==> config.mk <==
export PLATFORM = ihp-sg13g2
export DESIGN_NAME = mux_sel_arbiter
export DESIGN_NICKNAME = d
export VERILOG_FILES = /design/src/rtl/mux_sel_arbiter.sv
export SDC_FILE = /design/constraint.sdc
export NUM_CORES = 1
export LEC_CHECK = 0
export BUFFER_PORTS_ARGS = -buffer_cell sg13g2_buf_2
export CAP_MARGIN = 0
export CORE_AREA = 25 25 88 91
export CTS_CLUSTER_SIZE = 5
export DETAILED_ROUTE_END_ITERATION = 8
export DIE_AREA = 0 0 113 116
export PLACE_DENSITY = 0.3
export SYNTH_ARGS = -nofsm -noshare
export SYNTH_HDL_FRONTEND = slang
export SYNTH_SLANG_ARGS = --single-unit
export TNS_END_PERCENT = 30
==> constraint.sdc <==
create_clock -name clk -period 1.91 [get_ports clk]
set_clock_uncertainty 0.1 [all_clocks]
set_input_delay 0 -clock clk [delete_from_list [all_inputs] [get_ports clk]]
set_output_delay 0 -clock clk [all_outputs]
set_load 0.02 [all_outputs]
==> src/rtl/mux_sel_arbiter.sv <==
// Two-channel round-robin arbiter driving the select of a 2:1 data mux.
// Grants are bounded bursts of BURST_LEN cycles under contention; sel only
// moves when a new grant is issued, so the mux output never toggles while idle.
module mux_sel_arbiter #(
  parameter int unsigned BURST_LEN = 4,
  parameter int unsigned CW        = $clog2(BURST_LEN)
) (
  input  logic          clk,
  input  logic          rst_n,
  input  logic          req_a,
  input  logic          req_b,
  output logic          sel,
  output logic          gnt_a,
  output logic          gnt_b,
  output logic          busy,
  output logic [CW-1:0] burst_cnt
);

  typedef enum logic [1:0] {
    IDLE  = 2'd0,
    GNT_A = 2'd1,
    GNT_B = 2'd2
  } state_e;

  // Encoding of the "last granted" bit; B after reset so A wins the first tie.
  localparam logic LAST_A = 1'b0;
  localparam logic LAST_B = 1'b1;

  localparam logic [CW-1:0] LAST_CNT = CW'(BURST_LEN - 1);

  state_e        state_q, state_d;
  logic [CW-1:0] cnt_q, cnt_d;
  logic          sel_q, sel_d;
  logic          last_q, last_d;
  logic          gnt_a_q, gnt_a_d;
  logic          gnt_b_q, gnt_b_d;

  // Next-state, burst counter, select and round-robin pointer.
  always_comb begin
    state_d = state_q;
    cnt_d   = cnt_q;
    sel_d   = sel_q;
    last_d  = last_q;

    case (state_q)
      IDLE: begin
        cnt_d = '0;
        if (req_a && req_b) begin
          state_d = (last_q == LAST_B) ? GNT_A : GNT_B;
        end else if (req_a) begin
          state_d = GNT_A;
        end else if (req_b) begin
          state_d = GNT_B;
        end
      end
      GNT_A: begin
        if (!req_a) begin
          state_d = req_b ? GNT_B : IDLE;
        end else if (cnt_q == LAST_CNT) begin
          if (req_b) state_d = GNT_B;
          else       cnt_d   = '0;
        end else begin
          cnt_d = cnt_q + CW'(1);
        end
      end
      GNT_B: begin
        if (!req_b) begin
          state_d = req_a ? GNT_A : IDLE;
        end else if (cnt_q == LAST_CNT) begin
          if (req_a) state_d = GNT_A;
          else       cnt_d   = '0;
        end else begin
          cnt_d = cnt_q + CW'(1);
        end
      end
      default: begin
        state_d = IDLE;
        cnt_d   = '0;
      end
    endcase

    // Any state change starts a fresh burst (or parks the counter in IDLE).
    if (state_d != state_q) begin
      cnt_d = '0;
      if (state_d == GNT_A) begin
        sel_d  = 1'b0;
        last_d = LAST_A;
      end else if (state_d == GNT_B) begin
        sel_d  = 1'b1;
        last_d = LAST_B;
      end
    end
  end

  // Grant outputs decoded ahead of the register so they leave a flop directly.
  always_comb begin
    gnt_a_d = (state_d == GNT_A);
    gnt_b_d = (state_d == GNT_B);
  end

  // State and output registers with asynchronous reset.
  always_ff @(posedge clk or negedge rst_n) begin
    if (!rst_n) begin
      state_q <= IDLE;
      cnt_q   <= '0;
      sel_q   <= 1'b0;
      last_q  <= LAST_B;
      gnt_a_q <= 1'b0;
      gnt_b_q <= 1'b0;
    end else begin
      state_q <= state_d;
      cnt_q   <= cnt_d;
      sel_q   <= sel_d;
      last_q  <= last_d;
      gnt_a_q <= gnt_a_d;
      gnt_b_q <= gnt_b_d;
    end
  end

  assign sel       = sel_q;
  assign gnt_a     = gnt_a_q;
  assign gnt_b     = gnt_b_q;
  assign busy      = gnt_a_q | gnt_b_q;
  assign burst_cnt = cnt_q;

endmodule

==> results of run 1 <==
==> synthesized netlist by cell type <==
master	instances	area, um2
sg13g2_nor2_1	3	21.8
sg13g2_and3_1	1	12.7
sg13g2_or2_1	1	9.07
sg13g2_and2_1	1	9.07
sg13g2_nand2_2	1	10.9
sg13g2_nor3_2	1	16.3
sg13g2_a21o_1	1	12.7
sg13g2_nand3_1	2	18.1
sg13g2_xnor2_1	1	14.5
sg13g2_nor2b_1	3	27.2
sg13g2_inv_1	2	10.9
sg13g2_nor2b_2	1	12.7
sg13g2_a22oi_1	1	10.8
sg13g2_o21ai_1	1	9.07
sg13g2_dfrbpq_1	6	294
sg13g2_nand2b_1	2	18.1
sg13g2_a21oi_1	8	72.6
sg13g2_nand2_1	2	14.5
==> cell usage in the layout (no fill, tap or decap) <==
cell                  synthesis  layout
sg13g2_a21o_1                 1       1
sg13g2_a21oi_1                8       8
sg13g2_a22oi_1                1       1
sg13g2_and2_1                 1       1
sg13g2_and3_1                 1       1
sg13g2_buf_1                  0       2
sg13g2_buf_2                  0      12
sg13g2_dfrbpq_1               6       6
sg13g2_dlygate4sd3_1          0       2
sg13g2_inv_1                  2       2
sg13g2_nand2_1                2       2
sg13g2_nand2_2                1       1
sg13g2_nand2b_1               2       2
sg13g2_nand3_1                2       2
sg13g2_nor2_1                 3       3
sg13g2_nor2b_1                3       3
sg13g2_nor2b_2                1       1
sg13g2_nor3_2                 1       1
sg13g2_o21ai_1                1       1
sg13g2_or2_1                  1       1
sg13g2_xnor2_1                1       1
==> worst max-delay path: cells and delay by family <==
kind	cells	cell delay [ns]
buffers and inverters	2	0.45
and+or+nand+nor	1	0.15
AOI/OAI and AO/OA	3	0.21
==> state kept, by name, indices dropped and copies added (netlist names) <==
name,count
gnt_b,1
burst_cnt,2
state_q,1
sel,1
last_q,1
==> cells by family after synthesis <==
group                  synth area share [%]
AND/OR/NAND/NOR                        28.7
AO/OA/AOI/OAI                          17.7
flip-flops                             49.4
buffers and inverters                  1.83
XOR/XNOR                               2.44
==> cell type report <==
| type | count | area, um2 | area share [%] |
|---|---|---|---|
| repair buffers | 13 | 129 | 17.1 |
| clock buffers | 3 | 27.2 | 3.62 |
| multi-input cells | 30 | 290 | 38.6 |
| flip-flops and latches | 6 | 294 | 39.1 |
| inverters | 2 | 10.9 | 1.45 |
==> worst paths after layout <==
kind	start	to	slack [ns]	cells after the start
worst max-delay path	req_a	sel	1.02	6
max in group asynchronous	rst_n	gnt_b	1.35	2
min in group asynchronous	rst_n	sel	0.34	2
worst min register to register	sel	sel	0.18	2
worst min-delay path	req_b	gnt_b	0.03	5
worst max register to register	state_q[0]	sel	1.04	5
==> layer usage <==
| layer | GRT usage [%] | up-vias |
|---|---|---|
| Metal3 | 2.49 | 2 |
| Metal1 | - | 166 |
| Metal4 | 0 | 0 |
| Metal2 | 3.62 | 143 |
| Metal5 | 0 | - |
==> report_power, final <==
group	total, mW	switching [mW]	internal [mW]
sequential	0.214	0.0108	0.203
clock	0.0572	0.0263	0.0308
combinational	0.0941	0.0539	0.0402
==> results by group, run 1 <==
Setup path
  • Critical path launch point type: primary input
  • Critical Path Sink Type: register
  • Critical path's slowest cell: sg13g2_dlygate4sd3_1
  • Critical path required time: 1.83 ns
  • Most frequent cell on the critical path: sg13g2_a21oi_1
  • Cell-by-cell trace of the critical path: dlygate4sd3_1 > buf_2 > nor2b_1 > a21oi_1 > a21oi_1 > a21oi_1
  • Crit Path Category: in -> reg
  • Max incr delay on CP: 0.35 ns
  • Worst EP arrival: 0.82 ns
  • Largest fanout on the critical path: 6

Floorplan
  • Boundary Pins: 10
  • Die Outline Area: 0.0131 mm2
  • Die Y: 116 um
  • Standard cell core area: 0.00401 mm2
  • Tap cell instance count: 0
  • Initial core utilization: 14.8%
  • Num rows: 17
  • Floorplan die width: 113 um

CTS
  • Master cell of the clock root buffer: sg13g2_buf_2
  • Postcts setup bufs: 0
  • Maximum number of buffers from clock root to sink: 2
  • Clock insertion delay at the later pin of the skew report: 0.14 ns
  • Hold-fix buffers at CTS: 2
  • Resized Gates After CTS: 0
  • Max H-tree Level: 1
  • Sink Count: 6
  • Clock tree from TritonCTS: done
  • Clock Pin Slew Worst Setup and Hold Paths: 0.04 ns
  • Inserted Clock Buffers: 3

Yosys
  • Post-synthesis cell area: 595 um2
  • Number of warnings issued by yosys: 1
  • Number of instances in the synthesized netlist: 38
  • Mapped Nets: 42
  • Synth unique cells: 18
  • Per-instance average area after synthesis: 15.7 um2
  • Number of synthesized register bits: 6
  • Sequential area share after synthesis: 49.4%

Place
  • # placed instances: 49
  • Number of input and output port buffers inserted: 9
  • HPWL after detailed placement: 1.07 mm
  • Pre-CTS setup slack: 1.05 ns
  • Placer's final routability congestion estimate: 0.470
  • Cell area after placement: 691 um2

Route
  • Metal2 WL: 711 um
  • Number of nets with antenna violations after detailed routing: 0
  • DRC violations left: 0
  • Aggregate routed wire length: 1.27 mm
  • Metal3 wire length: 550 um
  • Router iterations before antenna repair: 4
  • Uppermost routed layer: Metal4
  • Via count: 311
  • Final routed wire length divided by cell count: 23.4 um
  • Routed vias/inst: 5.76
  • Number of DRC markers in iteration 0: 14
  • Metal4 Routed Length: 3 um

GRT
  • First-pass GRT wire length: 2.04 mm
  • Largest net degree at the start of global routing: 9
  • Global-route usage over all layers: 1.50%
  • Sum of overflow across all layers after global routing: 0
  • Antenna violations before repair: 0
  • Vias in the first global route: 328

Pwr
  • Pleak: 203 nW
  • Cell area power density: 486 mW/mm2
  • Worst-case vdd ir drop: 0.000663 V
  • Post-route total power: 0.365 mW

Run
  • Number of max-cap violations: 0

Final layout
  • Final net count: 60
  • Fill cells: 310
  • Antenna diode count: 0
  • Finished layout cell area: 751 um2
  • Layout Cells excl Fill: 54
  • Share of final-layout standard cells stronger than drive strength 1: 27.8%
  • Area growth, synth to finish: 26.2%
  • Post-layout utilization of the core: 18.7%

STA
  • Total negative setup slack: 0 ns
  • Unrepaired setup endpoints after global routing: no
  • Crit path setup slack, layout: 1.02 ns
  • Setup-failing EPs final: 0
  • Measured slew at the worst slew-check pin: 0.138 ns
  • Final hold vios: 0
  • Post-route fraction of the period consumed by the critical path: 46.9%
  • Slew HR: 94.5%
  • Highest clock rate: 1120 MHz
  • Final period demand of the worst path: 0.895 ns
  • Worst hold slack across all endpoints: 0.0292 ns
  • Number of max-slew violations in the final report: 0
  • Pins over their fanout limit: 0

Hold path
  • Type of the tightest min-delay check: in -> reg

Status
  • Run status: complete, no violations
(Power assumes the default switching activity.)
==> run 2: changes to the inputs <==
--- a/config.mk
+++ b/config.mk
@@ -11,7 +11,7 @@
 export CTS_CLUSTER_SIZE = 5
 export DETAILED_ROUTE_END_ITERATION = 8
 export DIE_AREA = 0 0 113 116
-export PLACE_DENSITY = 0.3
+export PLACE_DENSITY = 0.31
 export SYNTH_ARGS = -nofsm -noshare
 export SYNTH_HDL_FRONTEND = slang
 export SYNTH_SLANG_ARGS = --single-unit
==> constraint.sdc (replaced) <==
create_clock -name clk -period 0.8 [get_ports clk]
set_clock_uncertainty 0.1 [all_clocks]
set_input_delay 0 -clock clk [delete_from_list [all_inputs] [get_ports clk]]
set_output_delay 0 -clock clk [all_outputs]
set_load 0.02 [all_outputs]
==> results by group, run 2 (same netlist as run 1, synthesis figures left out) <==
Setup path
  • Number of buffers and inverters on the critical path: 0 (-2)
  • Cell-by-cell trace of the critical path: or2_2 > nor3_2 > nor2b_2 > and3_1
  • Critical Path Sink Type: register
  • Critical path launch point type: register
  • Largest fanout on the critical path: 7 (+1)
  • CP delay by family, top: simple AND/OR/NAND/NOR gates
  • Crit Path Category: reg -> reg
  • Worst EP arrival: 0.74 ns (-0.08 ns)
  • Max incr delay on CP: 0.21 ns (-0.14 ns)
  • Critical path's slowest cell: sg13g2_dfrbpq_2
  • Critical path required time: 0.74 ns (-1.09 ns)

GRT
  • Largest net degree at the start of global routing: 9 (unchanged)
  • Vias in the first global route: 353 (+7.6%)
  • Antenna violations before repair: 0 (unchanged)
  • First-pass GRT wire length: 2.28 mm (+12%)
  • Global-route usage over all layers: 1.67% (+0.16 points)
  • Sum of overflow across all layers after global routing: 0 (unchanged)

Route
  • Router iterations before antenna repair: 2 (-2)
  • Final routed wire length divided by cell count: 22.3 um (-4.6%)
  • Via count: 343 (+10%)
  • Metal3 wire length: 667 um (+21%)
  • Number of DRC markers in iteration 0: 30 (+16)
  • Number of nets with antenna violations after detailed routing: 0 (unchanged)
  • Aggregate routed wire length: 1.45 mm (+15%)
  • DRC violations left: 0 (unchanged)
  • Routed vias/inst: 5.28 (-8.4%)
  • Metal4 Routed Length: 25 um (+730%)
  • Metal2 WL: 759 um (+6.8%)

Final layout
  • Footprint of the multi-input gates: 305 um2 (+5.0%)
  • Share of final-layout standard cells stronger than drive strength 1: 36.9% (+9.1 points)
  • Fill cells: 301 (-2.9%)
  • Final net count: 70 (+17%)
  • Post-layout utilization of the core: 21.7% (+2.9 points)
  • Area growth, synth to finish: 46.0%
  • Layout Cells excl Fill: 65 (+20%)
  • Footprint of the flip-flops and latches: 301 um2 (+2.5%)
  • Most frequent cells in the layout: 12 x sg13g2_buf_2, 12 x sg13g2_buf_1, 7 x sg13g2_a21oi_1
  • Finished layout cell area: 869 um2 (+16%)
  • Antenna diode count: 0 (unchanged)
  • Flip-flop count of the largest register, all copies and words added: 2 (unchanged)

Floorplan
  • Num rows: 17 (unchanged)
  • Floorplan die width: 113 um (unchanged)
  • Tap cell instance count: 0 (unchanged)
  • Die Outline Area: 0.0131 mm2 (unchanged)
  • Initial core utilization: 14.8% (unchanged)
  • Die Y: 116 um (unchanged)
  • Standard cell core area: 0.00401 mm2 (unchanged)
  • Boundary Pins: 10 (unchanged)

Pwr
  • Post-route total power: 0.966 mW (+160%)
  • Pleak: 198 nW (-2.5%)
  • Cell area power density: 1110 mW/mm2 (+130%)
  • Worst-case vdd ir drop: 0.00703 V (+960%)

CTS
  • Clock insertion delay at the later pin of the skew report: 0.15 ns (about the same)
  • Maximum number of buffers from clock root to sink: 2 (unchanged)
  • Clock Pin Slew Worst Setup and Hold Paths: 0.04 ns (about the same)
  • Inserted Clock Buffers: 3 (unchanged)
  • Max H-tree Level: 1 (unchanged)
  • Sink Count: 6 (unchanged)
  • Clock tree from TritonCTS: done
  • Master cell of the clock root buffer: sg13g2_buf_2

Status
  • Run status: complete, no violations

STA
  • Final period demand of the worst path: 0.797 ns
  • Measured slew at the worst slew-check pin: 0.123 ns (-0.0149 ns)
  • Post-route fraction of the period consumed by the critical path: 99.6%
  • Total negative setup slack: 0 ns (unchanged)
  • Pins over their fanout limit: 0 (unchanged)
  • Highest clock rate: 1260 MHz
  • Setup-failing EPs final: 0 (unchanged)
  • Number of max-slew violations in the final report: 0 (unchanged)
  • Slew HR: 95.1% (+0.60 points)
  • Unrepaired setup endpoints after global routing: yes
  • Final hold vios: 0 (unchanged)

Place
  • Cell area after placement: 767 um2 (+11%)
  • # placed instances: 56 (+14%)
  • HPWL after detailed placement: 1.15 mm (+7.6%)
  • Number of input and output port buffers inserted: 9 (unchanged)
  • Placer's final routability congestion estimate: 0.477 (+1.5%)

Run
  • Number of max-cap violations: 0 (unchanged)

Hold path
  • Type of the tightest min-delay check: in -> reg
run 2: what timing repair did:
action	CTS	global route
setup endpoints to repair	0	5
hold buffers	2	0
resized for setup	0	3
endpoints found under the hold margin	7	0
setup buffers	0	3
run 2: cell type report:
type | instances | area share, %
clock buffers | 4 | 3.97
inverters | 2 | 1.25
multi-input cells | 30 | 35.1
flip-flops and latches | 6 | 34.7
repair buffers | 23 | 25.1
run 2: final timing paths:
check                           startpoint    endpoint  slack [ns]  cells after the start
worst min register to register         sel         sel        0.22                      2
max in group asynchronous            rst_n       gnt_b        0.23                      2
worst max-delay path                 gnt_b  state_q[0]       0.003                      4
worst max register to register       gnt_b  state_q[0]       0.003                      4
min in group asynchronous            rst_n  state_q[0]        0.35                      2
worst min-delay path                 req_a       gnt_b       0.003                      3
run 2: routing by layer:
| layer | vias up | part of all wire [%] | track usage [%] |
|---|---|---|---|
| Metal1 | 187 | - | - |
| Metal4 | 0 | 1.7 | 0 |
| Metal3 | 6 | 46 | 2.88 |
| Metal2 | 150 | 52 | 3.87 |
| Metal5 | - | 0 | 0 |
run 2: power breakdown:
group          total [mW]  internal [mW]  switching [mW]
sequential          0.520          0.490          0.0292
combinational       0.286          0.138           0.148
clock               0.161         0.0877          0.0728
total               0.966          0.716           0.250
run 2: worst register-to-register path: stages (launching register included):
cell and delay (ns):
sg13g2_dfrbpq_2 0.21, sg13g2_or2_2 0.15, sg13g2_nor3_2 0.10, sg13g2_nor2b_2 0.05, sg13g2_and3_1 0.07
run 2: metrics by stage:
step,hold WS [ns],worst slack [ns]
floorplan,-0.0290,-0.0219
global placement,0.141,-0.00506
detailed placement,0.140,0.0163
CTS,0.00673,0.000984
global route,0.0290,-0.0396
finish,0.00252,0.00324
